This run uses the IHP SG13G2 PDK with a modified .lib file. The gates' delay, capacitance and power values were changed, so the results differ from those of the original IHP SG13G2. The other PDK files (.lef, .gds, wire RC) are unchanged.

File: config.mk
export PLATFORM = ihp-sg13g2
export DESIGN_NAME = dragon_body_flat
export DESIGN_NICKNAME = d
export VERILOG_FILES = /design/src/rtl/dragon_body_if.sv /design/src/rtl/dragon_body.sv /design/src/flat_wrapper.sv
export SDC_FILE = /design/constraint.sdc
export NUM_CORES = 1
export LEC_CHECK = 0
export BUFFER_PORTS_ARGS = -buffer_cell sg13g2_buf_2
export CORE_UTILIZATION = 54
export DETAILED_ROUTE_END_ITERATION = 16
export LIB_FILES = /design/modified/sg13g2_stdcell_typ_1p20V_25C.lib
export PLACE_DENSITY = 0.82
export SETUP_SLACK_MARGIN = 0.15
export SLEW_MARGIN = 20
export SYNTH_ARGS = -nofsm -noshare
export SYNTH_HDL_FRONTEND = slang
export SYNTH_SLANG_ARGS = --single-unit
File: constraint.sdc
create_clock -name clk -period 1.2 [get_ports clk]
set_input_delay 0.12 -clock clk [delete_from_list [all_inputs] [get_ports clk]]
set_output_delay 0.12 -clock clk [all_outputs]
set_load 0.01 [all_outputs]
File: src/rtl/dragon_body_if.sv
// dragon_body_if: bundles the head stream, growth events and the published
// body state between the head movement logic, dragon_body and its consumers.
// The master side drives the head position/direction and grow/shrink pulses;
// the slave side (dragon_body) drives the segment outputs.
interface dragon_body_if #(
    parameter int MAX_LEN = 8
);
    logic [7:0]           head_pos;
    logic [1:0]           head_dir;
    logic                 grow;
    logic                 shrink;
    logic [8*MAX_LEN-1:0] seg_pos;
    logic [2*MAX_LEN-1:0] seg_dir;
    logic [MAX_LEN-1:0]   seg_active;
    logic [3:0]           body_len;
    logic                 step;
    logic                 self_hit;

    modport master (
        output head_pos, head_dir, grow, shrink,
        input  seg_pos, seg_dir, seg_active, body_len, step, self_hit
    );

    modport slave (
        input  head_pos, head_dir, grow, shrink,
        output seg_pos, seg_dir, seg_active, body_len, step, self_hit
    );
endinterface

File: src/rtl/dragon_body.sv
// dragon_body: position-history chain turning the head's position/direction
// stream into trailing body segments, with grow/shrink length control and an
// optional self-collision detector.
// Optional feature macro: DRAGON_BODY_COLLISION_EN builds the comparator array
// and the self_hit register; without it self_hit is tied low.
module dragon_body #(
    parameter int MAX_LEN  = 8,
    parameter int INIT_LEN = 2
) (
    input  logic           clk,
    input  logic           reset,
    dragon_body_if.slave   bus
);

    localparam logic [3:0] MAX_LEN_L  = 4'(MAX_LEN);
    localparam logic [3:0] INIT_LEN_L = 4'(INIT_LEN);

    // Thermometer mask with the lowest len bits set.
    function automatic logic [MAX_LEN-1:0] len_mask(input logic [3:0] len);
        logic [MAX_LEN-1:0] m;
        for (int i = 0; i < MAX_LEN; i++) begin
            m[i] = (4'(i) < len);
        end
        return m;
    endfunction

    logic [7:0]         seg_pos_q [MAX_LEN];
    logic [1:0]         seg_dir_q [MAX_LEN];
    logic [7:0]         prev_pos;
    logic [1:0]         prev_dir;
    logic               step_q;
    logic [3:0]         body_len_q;
    logic [MAX_LEN-1:0] active_q;
    logic               grow_pending;

    logic               step_now;
    logic [3:0]         len_next;
    logic               pending_next;

    assign step_now = (bus.head_pos != prev_pos);

    // Shift the history chain whenever the head moves; direction always tracks.
    always_ff @(posedge clk) begin
        if (reset) begin
            for (int i = 0; i < MAX_LEN; i++) begin
                seg_pos_q[i] <= 8'h00;
                seg_dir_q[i] <= 2'b00;
            end
            prev_pos <= 8'h00;
            prev_dir <= 2'b00;
            step_q   <= 1'b0;
        end else begin
            prev_dir <= bus.head_dir;
            step_q   <= step_now;
            if (step_now) begin
                seg_pos_q[0] <= prev_pos;
                seg_dir_q[0] <= prev_dir;
                for (int i = 1; i < MAX_LEN; i++) begin
                    seg_pos_q[i] <= seg_pos_q[i-1];
                    seg_dir_q[i] <= seg_dir_q[i-1];
                end
                prev_pos <= bus.head_pos;
            end
        end
    end

    // Next length and pending-grow state: a simultaneous grow+shrink pair has
    // no effect, shrink first cancels a pending grow, and a pending grow is
    // only realised on a step so the new tail shows real history.
    always_comb begin
        len_next     = body_len_q;
        pending_next = grow_pending;
        if (bus.shrink && !bus.grow) begin
            if (grow_pending) begin
                pending_next = 1'b0;
            end else if (body_len_q > 4'd1) begin
                len_next = body_len_q - 4'd1;
            end
        end else if (step_now && grow_pending) begin
            if (body_len_q < MAX_LEN_L) begin
                len_next = body_len_q + 4'd1;
            end
            pending_next = 1'b0;
        end else if (bus.grow && !bus.shrink) begin
            pending_next = 1'b1;
        end
    end

    // Register length, its active mask and the pending-grow flag together.
    always_ff @(posedge clk) begin
        if (reset) begin
            body_len_q   <= INIT_LEN_L;
            active_q     <= len_mask(INIT_LEN_L);
            grow_pending <= 1'b0;
        end else begin
            body_len_q   <= len_next;
            active_q     <= len_mask(len_next);
            grow_pending <= pending_next;
        end
    end

    for (genvar g = 0; g < MAX_LEN; g++) begin : g_pack
        assign bus.seg_pos[8*g +: 8] = seg_pos_q[g];
        assign bus.seg_dir[2*g +: 2] = seg_dir_q[g];
    end

    assign bus.seg_active = active_q;
    assign bus.body_len   = body_len_q;
    assign bus.step       = step_q;

`ifdef DRAGON_BODY_COLLISION_EN
    logic hit_any;
    logic self_hit_q;

    // Compare the head against every active segment tile.
    always_comb begin
        hit_any = 1'b0;
        for (int i = 0; i < MAX_LEN; i++) begin
            if (active_q[i] && (seg_pos_q[i] == bus.head_pos)) begin
                hit_any = 1'b1;
            end
        end
    end

    // Register the hit only once the chain has absorbed the head's last move,
    // so a stale pre-shift segment set never produces a hit.
    always_ff @(posedge clk) begin
        if (reset) begin
            self_hit_q <= 1'b0;
        end else begin
            self_hit_q <= hit_any && !step_now;
        end
    end

    assign bus.self_hit = self_hit_q;
`else
    assign bus.self_hit = 1'b0;
`endif

endmodule
File: src/flat_wrapper.sv
// flat-port wrapper written by rule: the top's interface ports become plain ports
module dragon_body_flat 
#(
    parameter int MAX_LEN  = 8,
    parameter int INIT_LEN = 2
)
  (clk, reset, bus_head_pos, bus_head_dir, bus_grow, bus_shrink, bus_seg_pos, bus_seg_dir, bus_seg_active, bus_body_len, bus_step, bus_self_hit);
  dragon_body_if #(.MAX_LEN(MAX_LEN)) bus_i ();
  input  logic clk;
  input  logic reset;
  input wire logic [$bits(bus_i.head_pos)-1:0] bus_head_pos;
  input wire logic [$bits(bus_i.head_dir)-1:0] bus_head_dir;
  input wire logic [$bits(bus_i.grow)-1:0] bus_grow;
  input wire logic [$bits(bus_i.shrink)-1:0] bus_shrink;
  output wire logic [$bits(bus_i.seg_pos)-1:0] bus_seg_pos;
  output wire logic [$bits(bus_i.seg_dir)-1:0] bus_seg_dir;
  output wire logic [$bits(bus_i.seg_active)-1:0] bus_seg_active;
  output wire logic [$bits(bus_i.body_len)-1:0] bus_body_len;
  output wire logic [$bits(bus_i.step)-1:0] bus_step;
  output wire logic [$bits(bus_i.self_hit)-1:0] bus_self_hit;
  assign bus_i.head_pos = bus_head_pos;
  assign bus_i.head_dir = bus_head_dir;
  assign bus_i.grow = bus_grow;
  assign bus_i.shrink = bus_shrink;
  assign bus_seg_pos = bus_i.seg_pos;
  assign bus_seg_dir = bus_i.seg_dir;
  assign bus_seg_active = bus_i.seg_active;
  assign bus_body_len = bus_i.body_len;
  assign bus_step = bus_i.step;
  assign bus_self_hit = bus_i.self_hit;
  dragon_body #(.MAX_LEN(MAX_LEN), .INIT_LEN(INIT_LEN)) u_core (.clk(clk), .reset(reset), .bus(bus_i));
endmodule
File: ihp-sg13g2_excerpts/config.mk
# From ihp-sg13g2/config.mk (excerpt)
# A value set with ?= is a default, which the design's own settings replace.
export DONT_USE_CELLS += \
sg13g2_lgcp_1 \
sg13g2_sighold \
sg13g2_slgcp_1 \
sg13g2_dfrbp_2
export IO_PLACER_V ?= Metal2
export IO_PLACER_H ?= Metal3
export MIN_ROUTING_LAYER    ?= Metal2
export MAX_ROUTING_LAYER    ?= Metal5
File: ihp-sg13g2_excerpts/tech.lef
# From ihp-sg13g2/lef/sg13g2_tech.lef (excerpt)
LAYER Metal2
  TYPE ROUTING ;
  DIRECTION VERTICAL ;
  PITCH 0.48 ;
  WIDTH 0.20 ;
END Metal2
LAYER Metal3
  TYPE ROUTING ;
  DIRECTION HORIZONTAL ;
  PITCH 0.42 ;
  WIDTH 0.20 ;
END Metal3
LAYER Metal4
  TYPE ROUTING ;
  DIRECTION VERTICAL ;
  PITCH 0.48 ;
  WIDTH 0.20 ;
END Metal4
LAYER Metal5
  TYPE ROUTING ;
  DIRECTION HORIZONTAL ;
  PITCH 0.42 ;
  WIDTH 0.20 ;
END Metal5
# From ihp-sg13g2/lef/sg13g2_stdcell.lef (excerpt)
SITE CoreSite
  CLASS CORE ;
  SIZE 0.48 BY 3.78 ;
END CoreSite
File: ihp-sg13g2_excerpts/setRC.tcl
# From ihp-sg13g2/setRC.tcl (excerpt)
# Resistance in kohm and capacitance in pF, per um of wire. Final timing uses extracted values instead.
set_layer_rc -layer Metal2 -resistance 2.53519E-03 -capacitance 1.69121E-04
set_layer_rc -layer Metal3 -resistance 1.54329E-03 -capacitance 1.82832E-04
set_layer_rc -layer Metal4 -resistance 6.31424E-04 -capacitance 1.66454E-04
set_layer_rc -layer Metal5 -resistance 6.84051E-04 -capacitance 8.57431E-05
set_wire_rc -signal -resistance 2.07259E-03 -capacitance 1.73072E-04
set_wire_rc -clock -resistance 2.48603E-03 -capacitance 1.44812E-04
File: ihp-sg13g2_excerpts/modified/cells.lib
/* Modified .lib (not the original IHP SG13G2 values) */
/* Excerpt of the modified library that the flow read. It holds, for a selection of cell families,
   the type with the most instances after synthesis (run 1). Some cells of the worst setup path
   after synthesis (run 1) are included. Delay tables are given for some arcs of that path, cut to
   the rows and columns near its slews and loads. Where several tables fit an arc's edges, the
   slowest sets its delay; tables that set no delay on this path are left out. The other tables are
   samples, cut to their first index points. Other cells, attributes and tables are omitted. */
/* /design/modified/sg13g2_stdcell_typ_1p20V_25C.lib (modified) */
library (sg13g2_stdcell_typ_1p20V_25C) {
  delay_model : table_lookup;
  capacitive_load_unit (1,pf);
  leakage_power_unit : "1pW";
  time_unit : "1ns";
  voltage_unit : "1V";
  nom_voltage : 1.2;
  power_lut_template (POWER_7x7ds1) {
    variable_1 : input_transition_time;
    variable_2 : total_output_net_capacitance;
  }
  lu_table_template (TIMING_DELAY_7x7ds1) {
    variable_1 : input_net_transition;
    variable_2 : total_output_net_capacitance;
  }
  power_lut_template (passive_POWER_7x1ds1) {
    variable_1 : input_transition_time;
  }
  cell (sg13g2_a21oi_1) {
    area : 9.072;
    cell_leakage_power : 128.214;
    pin (Y) {
      direction : "output";
      function : "!((A1*A2)+B1)";
      timing () {
        related_pin : "B1";
        timing_sense : negative_unate;
        timing_type : combinational;
        when : "(A1 * !A2)";
        cell_fall (TIMING_DELAY_7x7ds1) {
          index_1 ("0.0966, 0.174, 0.3294");
          index_2 ("0.001, 0.0234, 0.039");
          values ( \
            "0.0387627, 0.10606, 0.139288", \
            "0.0489653, 0.136417, 0.175373", \
            "0.062096, 0.181945, 0.231841" \
          );
        }
      }
      internal_power () {
        related_pin : "B1";
        rise_power (POWER_7x7ds1) {
          index_1 ("0.0186, 0.0966");
          index_2 ("0.001, 0.0234");
          values ( \
            "0.0035056, 0.00420504", \
            "0.00341268, 0.00381602" \
          );
        }
      }
    }
    pin (A1) {
      direction : "input";
      capacitance : 0.00283308;
    }
    pin (A2) {
      direction : "input";
      capacitance : 0.00286652;
    }
    pin (B1) {
      direction : "input";
      capacitance : 0.00270559;
    }
  }
  cell (sg13g2_a221oi_1) {
    area : 14.5152;
    pin (Y) {
      direction : "output";
      function : "!((A1*A2)+(B1*B2)+C1)";
      timing () {
        related_pin : "A2";
        timing_sense : negative_unate;
        timing_type : combinational;
        when : "(A1 * B1 * !B2 * !C1)";
        cell_rise (TIMING_DELAY_7x7ds1) {
          index_1 ("0.0186, 0.0966, 0.174");
          index_2 ("0.001, 0.0234");
          values ( \
            "0.104386, 0.280086", \
            "0.131021, 0.307827", \
            "0.149116, 0.328435" \
          );
        }
      }
    }
    pin (A1) {
      direction : "input";
      capacitance : 0.00278856;
    }
    pin (A2) {
      direction : "input";
      capacitance : 0.00282232;
    }
    pin (B1) {
      direction : "input";
      capacitance : 0.00274906;
    }
    pin (B2) {
      direction : "input";
      capacitance : 0.00283935;
    }
    pin (C1) {
      direction : "input";
      capacitance : 0.00268455;
    }
  }
  cell (sg13g2_and2_1) {
    area : 9.072;
    pin (X) {
      direction : "output";
      function : "(A*B)";
      timing () {
        related_pin : "A";
        timing_sense : positive_unate;
        timing_type : combinational;
        cell_rise (TIMING_DELAY_7x7ds1) {
          index_1 ("0.174, 0.3294");
          index_2 ("0.001, 0.0234");
          values ( \
            "0.102865, 0.163568", \
            "0.128541, 0.191752" \
          );
        }
      }
    }
    pin (A) {
      direction : "input";
      capacitance : 0.0032799;
    }
    pin (B) {
      direction : "input";
      capacitance : 0.00327159;
    }
  }
  cell (sg13g2_and4_1) {
    area : 14.5152;
    cell_leakage_power : 165.581;
    pin (X) {
      direction : "output";
      function : "(A*B*C*D)";
    }
    pin (A) {
      direction : "input";
      capacitance : 0.003057;
    }
    pin (B) {
      direction : "input";
      capacitance : 0.00321957;
    }
    pin (C) {
      direction : "input";
      capacitance : 0.00321364;
    }
    pin (D) {
      direction : "input";
      capacitance : 0.0032239;
    }
  }
  cell (sg13g2_buf_1) {
    area : 7.2576;
    cell_leakage_power : 63.9839;
    pin (X) {
      direction : "output";
      function : "A";
      timing () {
        related_pin : "A";
        timing_sense : positive_unate;
        timing_type : combinational;
        cell_rise (TIMING_DELAY_7x7ds1) {
          index_1 ("0.0186, 0.0966, 0.174");
          index_2 ("0.001, 0.0234, 0.039");
          values ( \
            "0.0387667, 0.0899457, 0.123935", \
            "0.06472, 0.116398, 0.150443", \
            "0.0809546, 0.133208, 0.167188" \
          );
        }
      }
    }
    pin (A) {
      direction : "input";
      capacitance : 0.00224076;
    }
  }
  cell (sg13g2_dfrbpq_1) {
    area : 48.9888;
    cell_leakage_power : 372.677;
    pin (Q) {
      direction : "output";
      function : "IQ";
      timing () {
        related_pin : "CLK";
        timing_sense : non_unate;
        timing_type : rising_edge;
        cell_rise (TIMING_DELAY_7x7ds1) {
          index_1 ("0.0186, 0.0966");
          index_2 ("0.0234, 0.039");
          values ( \
            "0.214909, 0.256926", \
            "0.251911, 0.29404" \
          );
        }
      }
    }
    pin (CLK) {
      direction : "input";
      capacitance : 0.00318513;
      internal_power () {
        rise_power (passive_POWER_7x1ds1) {
          index_1 ("0.0186, 0.0966, 0.174");
          values ( \
            "0.0112677, 0.0108737, 0.0109006" \
          );
        }
      }
    }
    pin (D) {
      direction : "input";
      capacitance : 0.00163256;
    }
    pin (RESET_B) {
      direction : "input";
      capacitance : 0.00584966;
    }
    ff (IQ,IQN) {
      clear : "RESET_B'";
      clocked_on : "CLK";
      next_state : "D";
    }
  }
  cell (sg13g2_inv_1) {
    area : 5.4432;
    cell_leakage_power : 37.1719;
    pin (Y) {
      direction : "output";
      function : "!(A)";
      timing () {
        related_pin : "A";
        timing_sense : negative_unate;
        timing_type : combinational;
        cell_fall (TIMING_DELAY_7x7ds1) {
          index_1 ("0.0966, 0.174, 0.3294");
          index_2 ("0.001, 0.0234");
          values ( \
            "0.0396842, 0.11785", \
            "0.0504068, 0.151895", \
            "0.0639681, 0.20284" \
          );
        }
      }
    }
    pin (A) {
      direction : "input";
      capacitance : 0.00283878;
    }
  }
  cell (sg13g2_mux2_1) {
    area : 18.144;
    cell_leakage_power : 147.803;
    pin (X) {
      direction : "output";
      function : "(!S*A0)+(S*A1)";
      timing () {
        related_pin : "A0";
        timing_sense : positive_unate;
        timing_type : combinational;
        cell_rise (TIMING_DELAY_7x7ds1) {
          index_1 ("0.0186, 0.0966");
          index_2 ("0.001, 0.0234, 0.039");
          values ( \
            "0.0629876, 0.119291, 0.154682", \
            "0.0913016, 0.14787, 0.183338" \
          );
        }
      }
    }
    pin (A0) {
      direction : "input";
      capacitance : 0.00380935;
    }
    pin (A1) {
      direction : "input";
      capacitance : 0.00395192;
    }
    pin (S) {
      direction : "input";
      capacitance : 0.00691892;
    }
  }
  cell (sg13g2_nand2_1) {
    area : 7.2576;
    cell_leakage_power : 64.9965;
    pin (Y) {
      direction : "output";
      function : "!(A*B)";
      internal_power () {
        related_pin : "B";
        rise_power (POWER_7x7ds1) {
          index_1 ("0.0186, 0.0966, 0.174");
          index_2 ("0.001, 0.0234");
          values ( \
            "0.00341431, 0.00367255", \
            "0.00314729, 0.00343428", \
            "0.00335092, 0.00332634" \
          );
        }
      }
    }
    pin (A) {
      direction : "input";
      capacitance : 0.00378057;
    }
    pin (B) {
      direction : "input";
      capacitance : 0.00390134;
    }
  }
  cell (sg13g2_nand3_1) {
    area : 9.072;
    pin (Y) {
      direction : "output";
      function : "!(A*B*C)";
      timing () {
        related_pin : "A";
        timing_sense : negative_unate;
        timing_type : combinational;
        cell_fall (TIMING_DELAY_7x7ds1) {
          index_1 ("0.0186, 0.0966, 0.174");
          index_2 ("0.001, 0.0234, 0.039");
          values ( \
            "0.0281149, 0.115356, 0.174916", \
            "0.0444292, 0.138932, 0.198831", \
            "0.0548052, 0.161491, 0.222575" \
          );
        }
      }
    }
    pin (A) {
      direction : "input";
      capacitance : 0.0037725;
    }
    pin (B) {
      direction : "input";
      capacitance : 0.00394243;
    }
    pin (C) {
      direction : "input";
      capacitance : 0.00390271;
    }
  }
  cell (sg13g2_nor2b_1) {
    area : 9.072;
    cell_leakage_power : 87.2729;
    pin (Y) {
      direction : "output";
      function : "!(A+!B_N)";
    }
    pin (A) {
      direction : "input";
      capacitance : 0.00377129;
    }
    pin (B_N) {
      direction : "input";
      capacitance : 0.00292305;
    }
  }
  cell (sg13g2_nor4_1) {
    area : 10.8864;
    pin (Y) {
      direction : "output";
      function : "!(A+B+C+D)";
      timing () {
        related_pin : "B";
        timing_sense : negative_unate;
        timing_type : combinational;
        cell_rise (TIMING_DELAY_7x7ds1) {
          index_1 ("0.0186, 0.0966");
          index_2 ("0.001, 0.0234");
          values ( \
            "0.098766, 0.336256", \
            "0.121071, 0.359655" \
          );
        }
      }
    }
    pin (A) {
      direction : "input";
      capacitance : 0.00385291;
    }
    pin (B) {
      direction : "input";
      capacitance : 0.00387387;
    }
    pin (C) {
      direction : "input";
      capacitance : 0.00383431;
    }
    pin (D) {
      direction : "input";
      capacitance : 0.00365404;
    }
  }
  cell (sg13g2_o21ai_1) {
    area : 9.072;
    cell_leakage_power : 96.2464;
    pin (Y) {
      direction : "output";
      function : "!((A1+A2)*B1)";
      timing () {
        related_pin : "A1";
        timing_sense : negative_unate;
        timing_type : combinational;
        cell_rise (TIMING_DELAY_7x7ds1) {
          index_1 ("0.0186, 0.0966, 0.174");
          index_2 ("0.001, 0.0234");
          values ( \
            "0.0474575, 0.158775", \
            "0.0676973, 0.181783", \
            "0.0808576, 0.201473" \
          );
        }
      }
    }
    pin (A1) {
      direction : "input";
      capacitance : 0.00418072;
    }
    pin (A2) {
      direction : "input";
      capacitance : 0.00414234;
    }
    pin (B1) {
      direction : "input";
      capacitance : 0.00397994;
    }
  }
  cell (sg13g2_or2_1) {
    area : 9.072;
    cell_leakage_power : 136.725;
    pin (X) {
      direction : "output";
      function : "(A+B)";
      timing () {
        related_pin : "A";
        timing_sense : positive_unate;
        timing_type : combinational;
        cell_rise (TIMING_DELAY_7x7ds1) {
          index_1 ("0.0186, 0.0966");
          index_2 ("0.001, 0.0234");
          values ( \
            "0.045657, 0.0990962", \
            "0.0757596, 0.129623" \
          );
        }
      }
    }
    pin (A) {
      direction : "input";
      capacitance : 0.00308594;
    }
    pin (B) {
      direction : "input";
      capacitance : 0.0028714;
    }
  }
  cell (sg13g2_tiehi) {
    area : 7.2576;
    cell_leakage_power : 35.4203;
    pin (L_HI) {
      direction : "output";
      function : "1";
    }
  }
  cell (sg13g2_xnor2_1) {
    area : 14.5152;
    cell_leakage_power : 163.604;
    pin (Y) {
      direction : "output";
      function : "!(A^B)";
      timing () {
        related_pin : "A";
        timing_sense : non_unate;
        timing_type : combinational;
        cell_rise (TIMING_DELAY_7x7ds1) {
          index_1 ("0.0186, 0.0966");
          index_2 ("0.001, 0.0234, 0.039");
          values ( \
            "0.0582038, 0.199464, 0.295691", \
            "0.0876734, 0.233884, 0.330501" \
          );
        }
      }
    }
    pin (A) {
      direction : "input";
      capacitance : 0.00528448;
    }
    pin (B) {
      direction : "input";
      capacitance : 0.00478301;
    }
  }
}
Results with the modified .lib:
Word level (Yosys, flattened, before mapping)
Memory sizes are Yosys's and may differ from the RTL's.
Cells that the tools add are included.
{ "word_totals": {"regBits": 24, "ram_bits": 80, "in_bits": 14, "out_inout_bits": 94, "elab_cells": 69, "n_memories": 2} }
{ "mem_list": {"columns": ["name", "depth", "word_bits", "read_ports", "rd_ports_with_merged_regs", "write_ports", "line_no", "rtl"], "rows": [
  ["u_core.seg_pos_q", 8, 8, 8, 0, 8, "dragon_body.sv:27", "logic [7:0] seg_pos_q [MAX_LEN];"],
  ["u_core.seg_dir_q", 8, 2, 8, 0, 8, "dragon_body.sv:28", "logic [1:0] seg_dir_q [MAX_LEN];"]
]} }
{ "classes": {"add_sub_neg": 2, "n_lt_le_gt_ge": 10, "n_eq_ne": 1, "n_mux": 26, "bitwise": 16, "n_reduce_logical": 6} }
{ "op_table": {"columns": ["cell", "count"], "rows": [
  ["$mux W8", 8],
  ["$mux W4", 5],
  ["$lt A3 B4 Y1 const A", 4],
  ["$mux W2", 8],
  ["$or A1 B1 Y1", 16],
  ["$lt A1 B4 Y1 const A", 2],
  ["$lt A2 B4 Y1 const A", 2],
  ["$ne A8 B8 Y1", 1],
  ["$mux W1", 5],
  ["$add A4 B1 Y4 const B", 1],
  ["$gt A4 B1 Y1 const B", 1],
  ["$lt A4 B4 Y1 const B", 1],
  ["$sub A4 B1 Y4 const B", 1],
  ["$logic_and A1 B1 Y1", 3],
  ["$reduce_or A3 Y1", 1],
  ["$logic_not A1 Y1", 2]
]} }

Depth between registers and ports, before layout
Gate-level depths: netlist (run 1).
{ "logic_depth": {"depth_word": 5, "ltp_mapped": 7, "mapped_depth_nobuf": 6} }

Worst setup path after synthesis (run 1)
Ideal clock, no wire load.
{ "synth_path": {"kind": "register to register", "from": "reg u_core.body_len_q[2] (netlist: u_core.bus.body_len[2])", "to": "reg u_core.active_q[0] (netlist: u_core.bus.seg_active[0])", "setup_ns": 0.118, "arrival_time_ns": 0.937, "t_required_ns": 1.082, "setup_slack_ns": 0.145, "stages_incl_launch_ff": 7, "path_buffers": 0, "synth_period_minus_slack_ns": 1.055, "path_cell_list": "dfrbpq_1 -> inv_1 -> nor4_1 -> a21oi_1 -> a221oi_1 -> and2_1 -> nand3_1"} }
{ "synth_between": {"elab_chain_cells": 5} }
{ "synth_rtl": {"columns": ["item", "line_no", "rtl"], "rows": [
  ["start, declared", "dragon_body.sv:32", "logic [3:0] body_len_q;"],
  ["start signal, assigned", "dragon_body.sv:96", "body_len_q <= len_next;"],
  ["$add A4 B1 Y4 (tied with other cells)", "dragon_body.sv:81", "len_next = body_len_q + 4'd1;"],
  ["$mux W4, on equally long branches", "dragon_body.sv:80, dragon_body.sv:76", null],
  ["$mux W4, on equally long branches", "dragon_body.sv:79, dragon_body.sv:74", null],
  ["$mux W4 *", "dragon_body.sv:73", "if (bus.shrink && !bus.grow) begin"],
  ["$lt A1 B4 Y1 *", "dragon_body.sv:22", "m[i] = (4'(i) < len);"],
  ["end signal, assigned", "dragon_body.sv:93", "active_q <= len_mask(INIT_LEN_L);"],
  ["end signal, assigned", "dragon_body.sv:97", "active_q <= len_mask(len_next);"],
  ["end, declared", "dragon_body.sv:33", "logic [MAX_LEN-1:0] active_q;"]
]} }
Mark *: on every way between the ends. The rest lies on a longest branch, timed or not.
A chain may end at the register's enable or synchronous reset.

Worst setup path in the final report (run 1)
{ "layout_path": {"from": "reg u_core.prev_pos[5]", "to": "reg u_core.active_q[2] (netlist: u_core.bus.seg_active[2])"} }
{ "layout_between": {"elab_chain_cells": 5} }
{ "layout_rtl": {"columns": ["item", "line_no", "rtl"], "rows": [
  ["start, declared", "dragon_body.sv:29", "logic [7:0] prev_pos;"],
  ["start signal, assigned", "dragon_body.sv:62", "prev_pos <= bus.head_pos;"],
  ["$ne A8 B8 Y1", "dragon_body.sv:40", "assign step_now = (bus.head_pos != prev_pos);"],
  ["$logic_and A1 B1 Y1", "dragon_body.sv:79", "end else if (step_now && grow_pending) begin"],
  ["$mux W4", "dragon_body.sv:79", null],
  ["$mux W4", "dragon_body.sv:73", null],
  ["$lt A2 B4 Y1", "dragon_body.sv:22", null]
]} }
No other way between the ends.

The excerpt's cells in the synthesized netlist (run 1)
{ "synth_cell_usage": {"columns": ["cell_type", "count", "total_area_um2"], "rows": [
  ["nand2_1", 166, 1204.8],
  ["dfrbpq_1", 103, 5045.8],
  ["a21oi_1", 87, 789.3],
  ["buf_1", 32, 232.2],
  ["nor2b_1", 15, 136.1],
  ["xnor2_1", 9, 130.6],
  ["nor4_1", 6, 65.3],
  ["inv_1", 5, 27.2],
  ["nand3_1", 3, 27.2],
  ["a221oi_1", 2, 29.0],
  ["and4_1", 2, 29.0],
  ["o21ai_1", 2, 18.1],
  ["mux2_1", 1, 18.1],
  ["and2_1", 1, 9.1],
  ["or2_1", 1, 9.1],
  ["tiehi", 1, 7.3],
  ["types not in the excerpt (8)", 28, 252.1],
  ["all cells", 464, 8030.5]
]} }

Worst setup path after synthesis (run 1), arc by arc
Ideal clock, no wire load.
{ "synth_launch": {"kind": "register to register", "launch_clock_arrival_ns": 0.0000} }
{ "synth_path_arcs": {"columns": ["cell_type", "pins", "edge_in_out", "input_transition_ns", "output_load_pF", "cell_delay_ns", "t_out_ns"], "rows": [
  ["dfrbpq_1", "CLK -> Q", "rise -> rise", 0.0000, 0.0247, 0.2096, 0.2096],
  ["inv_1", "A -> Y", "rise -> fall", 0.1051, 0.0183, 0.1034, 0.3130],
  ["nor4_1", "B -> Y", "fall -> rise", 0.0765, 0.0028, 0.1342, 0.4471],
  ["a21oi_1", "B1 -> Y", "rise -> fall", 0.1004, 0.0028, 0.0447, 0.4918],
  ["a221oi_1", "A2 -> Y", "fall -> rise", 0.0435, 0.0195, 0.2585, 0.7503],
  ["and2_1", "A -> X", "rise -> rise", 0.2719, 0.0115, 0.1483, 0.8986],
  ["nand3_1", "A -> Y", "rise -> fall", 0.0566, 0.0016, 0.0387, 0.9373]
]} }
{ "synth_path_end": {"arrival_time_ns": 0.9373, "t_required_ns": 1.0818, "setup_slack_ns": 0.1446} }

Results with the modified .lib:
==> results of run 1 <==
-- kinds of logic (layout without fill, tap and decap cells) --
logic type | Yosys count | in the layout | synth area share, %
AOI/OAI and AO/OA | 94 | 94 | 10.8
buffers and inverters | 37 | 221 | 3.23
DFF | 103 | 103 | 62.8
and+or+nand+nor | 218 | 218 | 21.1
xor gates and xnor gates | 9 | 9 | 1.63
muxes | 1 | 1 | 0.226
other | 2 | 104 | 0.181
-- path summary, 6_finish.rpt --
check,cells after the start,slack (ns),start,end
setup / recovery,9,0.06,u_core.prev_pos[5],u_core.bus.seg_active[2]
hold / removal,4,0.1,bus_shrink,u_core.grow_pending
setup reg to reg,9,0.06,u_core.prev_pos[5],u_core.bus.seg_active[2]
hold reg to reg,2,0.26,u_core.prev_dir[1],u_core.seg_dir_q[0][1]
-- power breakdown --
group	internal, uW	total [uW]	switching [uW]
clock network	2170	3060	891
logic	233	444	210
registers	4820	4860	38.5
-- worst register-to-register path, delay by kind of cell (launching register included) --
kind,cells,stage delay (ns)
and+or+nand+nor,4,0.41
buffers and inverters,3,0.24
DFF,1,0.18
xor gates and xnor gates,1,0.10
AOI/OAI and AO/OA,1,0.08
-- flip-flops by register name, indices dropped and copies added (netlist names) --
name	flops
u_core.grow_pending	1
u_core.bus.seg_active	8
u_core.seg_pos_q	64
u_core.bus.step	1
u_core.prev_pos	8
u_core.bus.body_len	3
u_core.seg_dir_q	16
u_core.prev_dir	2
-- synth_stat cells (2+ instances only) --
| master | number | area [sq um] |
|---|---|---|
| a21oi_1 | 87 | 789 |
| a221oi_1 | 2 | 29.0 |
| a22oi_1 | 2 | 21.7 |
| and4_1 | 2 | 29.0 |
| buf_1 | 32 | 232 |
| dfrbpq_1 | 103 | 5050 |
| inv_1 | 5 | 27.2 |
| nand2_1 | 166 | 1200 |
| nand2b_1 | 2 | 18.1 |
| nand3_1 | 3 | 27.2 |
| nand3b_1 | 3 | 38.1 |
| nand4_1 | 4 | 43.5 |
| nor2_1 | 14 | 102 |
| nor2b_1 | 15 | 136 |
| nor4_1 | 6 | 65.3 |
| o21ai_1 | 2 | 18.1 |
| xnor2_1 | 9 | 131 |
-- routing by layer --
layer | global-route usage [%] | vias up | part of all wire (%)
Metal1 | - | 2065 | -
Metal2 | 24.8 | 1722 | 57
Metal3 | 12.8 | 107 | 39
Metal4 | 0.519 | 0 | 3.8
Metal5 | 0 | - | 0
-- metrics by stage --
stage	power, uW	worst slack [ns]	instances
after floorplan	5100	0.155	566
after global placement	5230	0.106	693
final	8370	0.0620	750
after CTS	8370	0.140	742
after detailed placement	5250	0.0254	693
after global routing	8570	0.0161	750
-- timing repair --
action,in CTS,in global routing
endpoints found under the setup margin,77,86
gates resized for setup,34,24
setup buffers,14,6
pin swaps,17,13
endpoints found under the hold margin,9,2
hold buffers,9,2
-- cell type report --
type / instances / area, sq um / area share [%]
flip-flops and latches: 103 / 5060 / 46.1
multi-input cells: 322 / 2770 / 25.3
repair buffers: 190 / 1820 / 16.6
tie cells: 104 / 755 / 6.88
clock buffers: 26 / 523 / 4.77
inverters: 5 / 32.7 / 0.298
==> results.md, run 1 <==
* Outcome: finished with violations
* Failing checks: max-fanout violations
* Clock Skew at 0.00282 ns
* GR Util All Layers at 9.18%
* Util after Layout at 77.1%
* DP Area at 0.00991 sq mm
* Worst vdd ir at 10.4 mV
* RSZ-0062 raised after global routing: true
* Root buffer selected by CTS: buf_4
* Most frequent cells in the layout: nand2_1, buf_2, tiehi, dfrbpq_1, a21oi_1
* Htree depth at 4
* Syn. warnings at 1
* Delay-heaviest family, CP: simple AND/OR/NAND/NOR gates
* Post-route cell area at 0.0110 sq mm
* CTS tree: built
* Tapcells inserted at 0
* Pins over their fanout limit at 1
* Fin. Hold Viols at 0
* Metal3 Wirelength at 6.57 mm
* Post-route ant nets at 0
* Core area at 0.0142 sq mm
* Routed vias at 3894
* GP Congestion at 0.524
* Required time of the critical path at 1.34 ns
* DR DRC count at 0
* CTS clk-pin slew, worst paths at 0.03 ns
* Metal2 wire length at 9.49 mm
* Max_slew headroom at 90.7%
* Max_cap viols at 0
* Final Cycle Share at 94.8%
* Cells after Synth at 464
* Bufs and invs on worst path at 3
* Setup-failing EPs final at 0
* Drt pass-1 iters at 4
* Global route total overflow at 0
* Total I/O pin count at 108
* Syn-to-layout area delta at 36.6%
* Crit end category: flop
* DR WL/cell at 22.2 microns
* Worst hold-check path type: in -> reg
* Via density at 5.19
* TNS Setup at 0 ns
* Commonest non-fill, non-tap cell in the layout: nand2_1
* Number of buffers created by CTS at 17
* Initial antenna violation count at 0
* DIE HEIGHT at 157 microns
* I/O Buffers at 106
* Power per cell area at 763 mW/mm^2
* Slowest CP cell: dfrbpq_2
* Final Net Count at 757
* Worst Path Arrival at 1.27 ns
* Dpl hpwl at 12.6 mm
* Final Slew Violations at 0
* Ys flop type: dfrbpq_1
* Crit path launch type: flop
* Pin count of the biggest net entering global routing at 17
* Max Fclk at 879 MHz
* Die Area at 0.0246 sq mm
* Initial DRC count at 244
* Register area share after synthesis at 62.8%
* Yosys reg bits at 103
* Cells along the critical path: xnor2_1 > buf_1 > and4_1 > nand2_2 > buf_4 > a22oi_1 > buf_2 > nand4_1 > nor2b_2
* LEAKAGE at 0.178 uW
* Worst stage delay on the critical path at 0.18 ns
* WHS at 0.0986 ns
* Layout filler cell count at 611
* Total routed wirelength at 16.7 mm
* Metal4 routed WL at 630 microns
* Row cnt at 31
* Worst-Margin Slew at 0.234 ns
* Vias in the first global route at 3978
* Fin crit period at 1.14 ns
* Later-pin clock latency in the skew report at 0.25 ns
* Global-route wire length before repair at 26.0 mm
* Syn_area_per_cell at 17.3 sq um
* Crit path max fanout at 5
* Die Wd at 157 microns
* Max clock buf depth at 2
* CTS Sinks at 103
* Starting Density at 56.4%
* Mapped Area at 0.00803 sq mm
* N_diodes at 0
* Fraction of layout cells with a size suffix above 1 at 25.2%
* Netlist cell types at 24
* CP Class: reg -> reg
Note: power is estimated with default switching activity, not from simulation.
==> inputs of run 2 (changes only) <==
CORE_UTILIZATION = 58   (was 54)
PLACE_DENSITY = 0.87   (was 0.82)
clock period = 1.5 ns   (was 1.2 ns; I/O delays follow)
Results with the modified .lib:
==> results.md, run 2 (same netlist as run 1, synthesis figures left out) <==
* Failing checks: max-fanout violations
* Clock group share of total power at 36.8%
* Layout filler cell count at 590
* N_diodes at 0
* Routed vias at 3768
* GP Congestion at 0.520
* Required time of the critical path at 1.64 ns
* Total I/O pin count at 108
* Pins over their fanout limit at 1
* Fin. Hold Viols at 0
* Starting Density at 60.5%
* Dpl hpwl at 12.9 mm
* Total routed wirelength at 16.1 mm
* Hold path cells at 2
* Global route total overflow at 0
* Max_slew headroom at 87.4%
* Switching pwr at 878 uW
* CTS clk-pin slew, worst paths at 0.03 ns
* Worst hold-check path type: in -> reg
* Post-route ant nets at 0
* Worst Path Arrival at 1.37 ns
* Bufs and invs on worst path at 2
* Core area at 0.0133 sq mm
* Power per cell area at 635 mW/mm^2
* Worst-Margin Slew at 0.316 ns
* Final Slew Violations at 0
* GR Util All Layers at 9.58%
* Final Net Count at 717
* Initial DRC count at 310
* Max clock buf depth at 2
* I/O Buffers at 106
* Sw Ratio at 13.3%
* Tapcells inserted at 0
* Max reg flops at 64
* DIE HEIGHT at 153 microns
* Via density at 5.31
* Syn-to-layout area delta at 29.4%
* Worst vdd ir at 14.2 mV
* Die Wd at 153 microns
* Number of buffers created by CTS at 17
* Max_cap viols at 0
* Cell count after placement at 683
* Most frequent cells in the layout: nand2_1, buf_2, dfrbpq_1, tiehi, a21oi_1
* Combinational share of power at 4.3%
* Outcome: finished with violations
* Commonest non-fill, non-tap cell in the layout: nand2_1
* Pin count of the biggest net entering global routing at 17
* Drt pass-1 iters at 4
* R2r worst-path depth at 7
* Slowest CP cell: nand4_1
* Max Fclk at 809 MHz
* Multi-input logic area at 0.00272 sq mm
* RSZ-0062 raised after global routing: false
* Row cnt at 30
* Largest regs: u_core.seg_pos_q (64), u_core.seg_dir_q (16)
* CTS tree: built
* Fin crit period at 1.24 ns
* Register area at 0.00505 sq mm
* Vias in the first global route at 3797
* Die Area at 0.0233 sq mm
* Clock Skew at 0.00248 ns
* Cell mode on critical path: buf_2
* Crit end category: flop
* Reg power frac at 58.8%
* DR DRC count at 0
* Crit path max fanout at 8
* Initial antenna violation count at 0
* Fraction of layout cells with a size suffix above 1 at 21.1%
* DR WL/cell at 22.7 microns
* Worst stage delay on the critical path at 0.21 ns
* Crit path launch type: flop
* Most flops, register: u_core.seg_pos_q
* Delay-heaviest family, CP: simple AND/OR/NAND/NOR gates
* TNS Setup at 0 ns
* Cts hold-fix bufs at 0
* Total power draw at 6600 uW
* CP Depth at 7
* Root buffer selected by CTS: buf_4
* Final Cycle Share at 82.4%
* CTS Sinks at 103
* LEAKAGE at 0.157 uW
* Later-pin clock latency in the skew report at 0.26 ns
* Internal cell power at 5720 uW
* CP Class: reg -> reg
* Setup-failing EPs final at 0
* Cells along the critical path: xnor2_1 > nand4_1 > nor2_2 > buf_2 > buf_2 > nand2_1 > a21oi_1
* Fin cells at 710
* Global-route wire length before repair at 25.4 mm
* Htree depth at 4
==> run 2: area by class of cell <==
type | count | share of cell area (%)
Sequential cell | 103 | 48.5
Tie cell | 104 | 7.26
Inverter | 5 | 0.262
Timing Repair Buffer | 150 | 12.8
Multi-Input combinational cell | 322 | 26.1
Clock buffer | 26 | 5.03
==> run 2: stage by stage <==
step	hold WS (ns)	utilization, %	area (sq um)	setup WS, ns
2_1_floorplan	0.233	-	8770	0.445
3_3_place_gp	0.249	74.2	9850	0.262
3_5_place_dp	0.255	74.2	9850	0.192
4_1_cts	0.0171	78.1	10400	0.180
5_1_grt	0.00731	78.3	10400	0.179
6_report	0.0232	78.3	10400	0.265
==> run 2: power groups by stage <==
stage	registers [uW]	clock network, uW	logic (uW)
global placement	3910	0	269
CTS	3880	2460	277
detailed placement	3920	0	276
finish	3880	2430	286
floorplan	3920	0	164
global route	3890	2560	313
==> run 2: metal layers <==
| layer | GRT usage, % | vias up | wire length [microns] |
|---|---|---|---|
| Metal1 | - | 1988 | - |
| Metal3 | 12.5 | 100 | 6010 |
| Metal4 | 0.137 | 0 | 490 |
| Metal2 | 27.6 | 1680 | 9620 |
| Metal5 | 0 | - | 0 |
==> run 2: path summary, 6_finish.rpt <==
path	start	to	slack, ns
max	u_core.prev_pos[5]	u_core.seg_pos_q[0][29]	0.26
min	bus_head_dir[1]	u_core.prev_dir[1]	0.02
max reg2reg	u_core.prev_pos[5]	u_core.seg_pos_q[0][29]	0.26
min reg2reg	u_core.prev_dir[1]	u_core.seg_dir_q[0][1]	0.26
==> run 2: repair_timing <==
action / 4_1_cts / 5_1_grt
setup buffers: 0 / 1
endpoints found under the setup margin: 0 / 68
gates resized for setup: 0 / 3
==> inputs of run 3 (changes only) <==
CORE_UTILIZATION = 49   (was 58)
PLACE_DENSITY = 0.78   (was 0.87)
clock period = 1 ns   (was 1.5 ns; I/O delays follow)
Results with the modified .lib:
==> results.md, run 3 (same netlist as run 1, synthesis figures left out) <==
* CTS clk-pin slew, worst paths at 0.03 ns
* Crit path max fanout at 6
* Routed vias at 4026
* Worst vdd ir at 12.5 mV
* Util after Layout at 77.0%
* Worst-Margin Slew at 0.219 ns
* Core area at 0.0159 sq mm
* GR Util All Layers at 9.12%
* Initial antenna violation count at 0
* Starting Density at 50.4%
* Commonest non-fill, non-tap cell in the layout: buf_2
* CTS tree: built
* Max clock buf depth at 2
* Global-route wire length before repair at 27.6 mm
* Clock Skew at 0.00255 ns
* Max_slew headroom at 91.3%
* Final Net Count at 779
* Cell count after placement at 724
* Drt pass-1 iters at 4
* Crit end category: flop
* Later-pin clock latency in the skew report at 0.25 ns
* I/O Buffers at 106
* Setup WS pre-CTS at -0.112 ns
* Pin count of the biggest net entering global routing at 17
* Tapcells inserted at 0
* Largest regs: u_core.seg_pos_q (64), u_core.seg_dir_q (16)
* GP Congestion at 0.524
* Most flops, register: u_core.seg_pos_q
* Htree depth at 4
* Max reg flops at 64
* Fin crit period at 1.11 ns
* DIE HEIGHT at 163 microns
* Worst Path Arrival at 1.25 ns
* CP Class: reg -> reg
* Final Worst Setup Slack at -0.107 ns
* Via density at 5.22
* Number of buffers created by CTS at 17
* Required time of the critical path at 1.14 ns
* Final Cycle Share at 111%
* DR WL/cell at 22.8 microns
* Syn-to-layout area delta at 52.7%
* RSZ-0062 raised after global routing: true
* N_diodes at 0
* Fin cells at 772
* Initial DRC count at 150
* Crit path launch type: flop
* Most frequent cells in the layout: buf_2, tiehi, dfrbpq_1, nand2_1
* Setup-failing EPs final at 86
* Fin. Hold Viols at 0
* Die Wd at 163 microns
* Max Fclk at 903 MHz
* Global route total overflow at 0
* Final Slew Violations at 0
* Max_cap viols at 0
* Fraction of layout cells with a size suffix above 1 at 42.2%
* TNS Setup at -2.25 ns
* LEAKAGE at 0.221 uW
* Pins over their fanout limit at 1
* Root buffer selected by CTS: buf_4
* Die Area at 0.0266 sq mm
* Total I/O pin count at 108
* Vias in the first global route at 4166
* DR DRC count at 0
* Power per cell area at 824 mW/mm^2
* Worst hold-check path type: in -> reg
* Post-route ant nets at 0
* CTS Sinks at 103
* Row cnt at 33
* Total routed wirelength at 17.6 mm
* Total power draw at 10100 uW
* Outcome: finished with violations
* Failing checks: max-fanout violations, negative setup slack
* Dpl hpwl at 12.8 mm
run 3: critical path: stages, from the launching register on:
cell and delay (ns):
dfrbpq_1 0.18, xnor2_1 0.13, and4_1 0.19, nand2_2 0.06, a221oi_1 0.15, buf_2 0.11
buf_1 0.06, nand4_1 0.05, nor2b_1 0.07
run 3: worst paths after layout:
path	startpoint	endpoint	slack, ns	cells past startpoint
max reg2reg	u_core.prev_pos[2]	u_core.bus.seg_active[2]	-0.11	8
min reg2reg	u_core.prev_dir[1]	u_core.seg_dir_q[0][1]	0.26	2
min	bus_head_pos[2]	u_core.prev_pos[2]	0.03	3
max	u_core.prev_pos[2]	u_core.bus.seg_active[2]	-0.11	8
run 3: layer usage:
layer	part of all wire, %	GRT usage [%]	wire (microns)	vias up
Metal3	41	13.3	7180	93
Metal1	-	-	-	2127
Metal5	0	0	0	-
Metal4	2.5	0	441	0
Metal2	57	24.4	10000	1806
run 3: cell type report:
class                           count  area (sq um)
Tie cell                          104           755
Fill cell                         637          3660
Sequential cell                   103          5050
Inverter                            5          29.0
Multi-Input combinational cell    322          3380
Timing Repair Buffer              212          2520
Clock buffer                       26           523
run 3: what timing repair did:
item | 4_1_cts | 5_1_grt
pin swaps | 49 | 10
setup buffers | 14 | 2
hold endpoints to repair | 6 | 0
hold buffers | 6 | 0
setup endpoints to repair | 93 | 93
gates resized for setup | 216 | 3
run 3: report_power, final:
group	total, uW	internal, uW	switching (uW)
Clock	3690	2610	1080
Combinational	591	309	282
Sequential	5830	5780	45.7
Total	10100	8700	1410
run 3: stage by stage:
step / hold slack (ns) / instance area (sq um)
after floorplan: 0.183 / 8810
after global placement: 0.236 / 10200
after detailed placement: 0.239 / 10200
after CTS: 0.0211 / 12200
after global routing: 0.0165 / 12300
final: 0.0317 / 12300
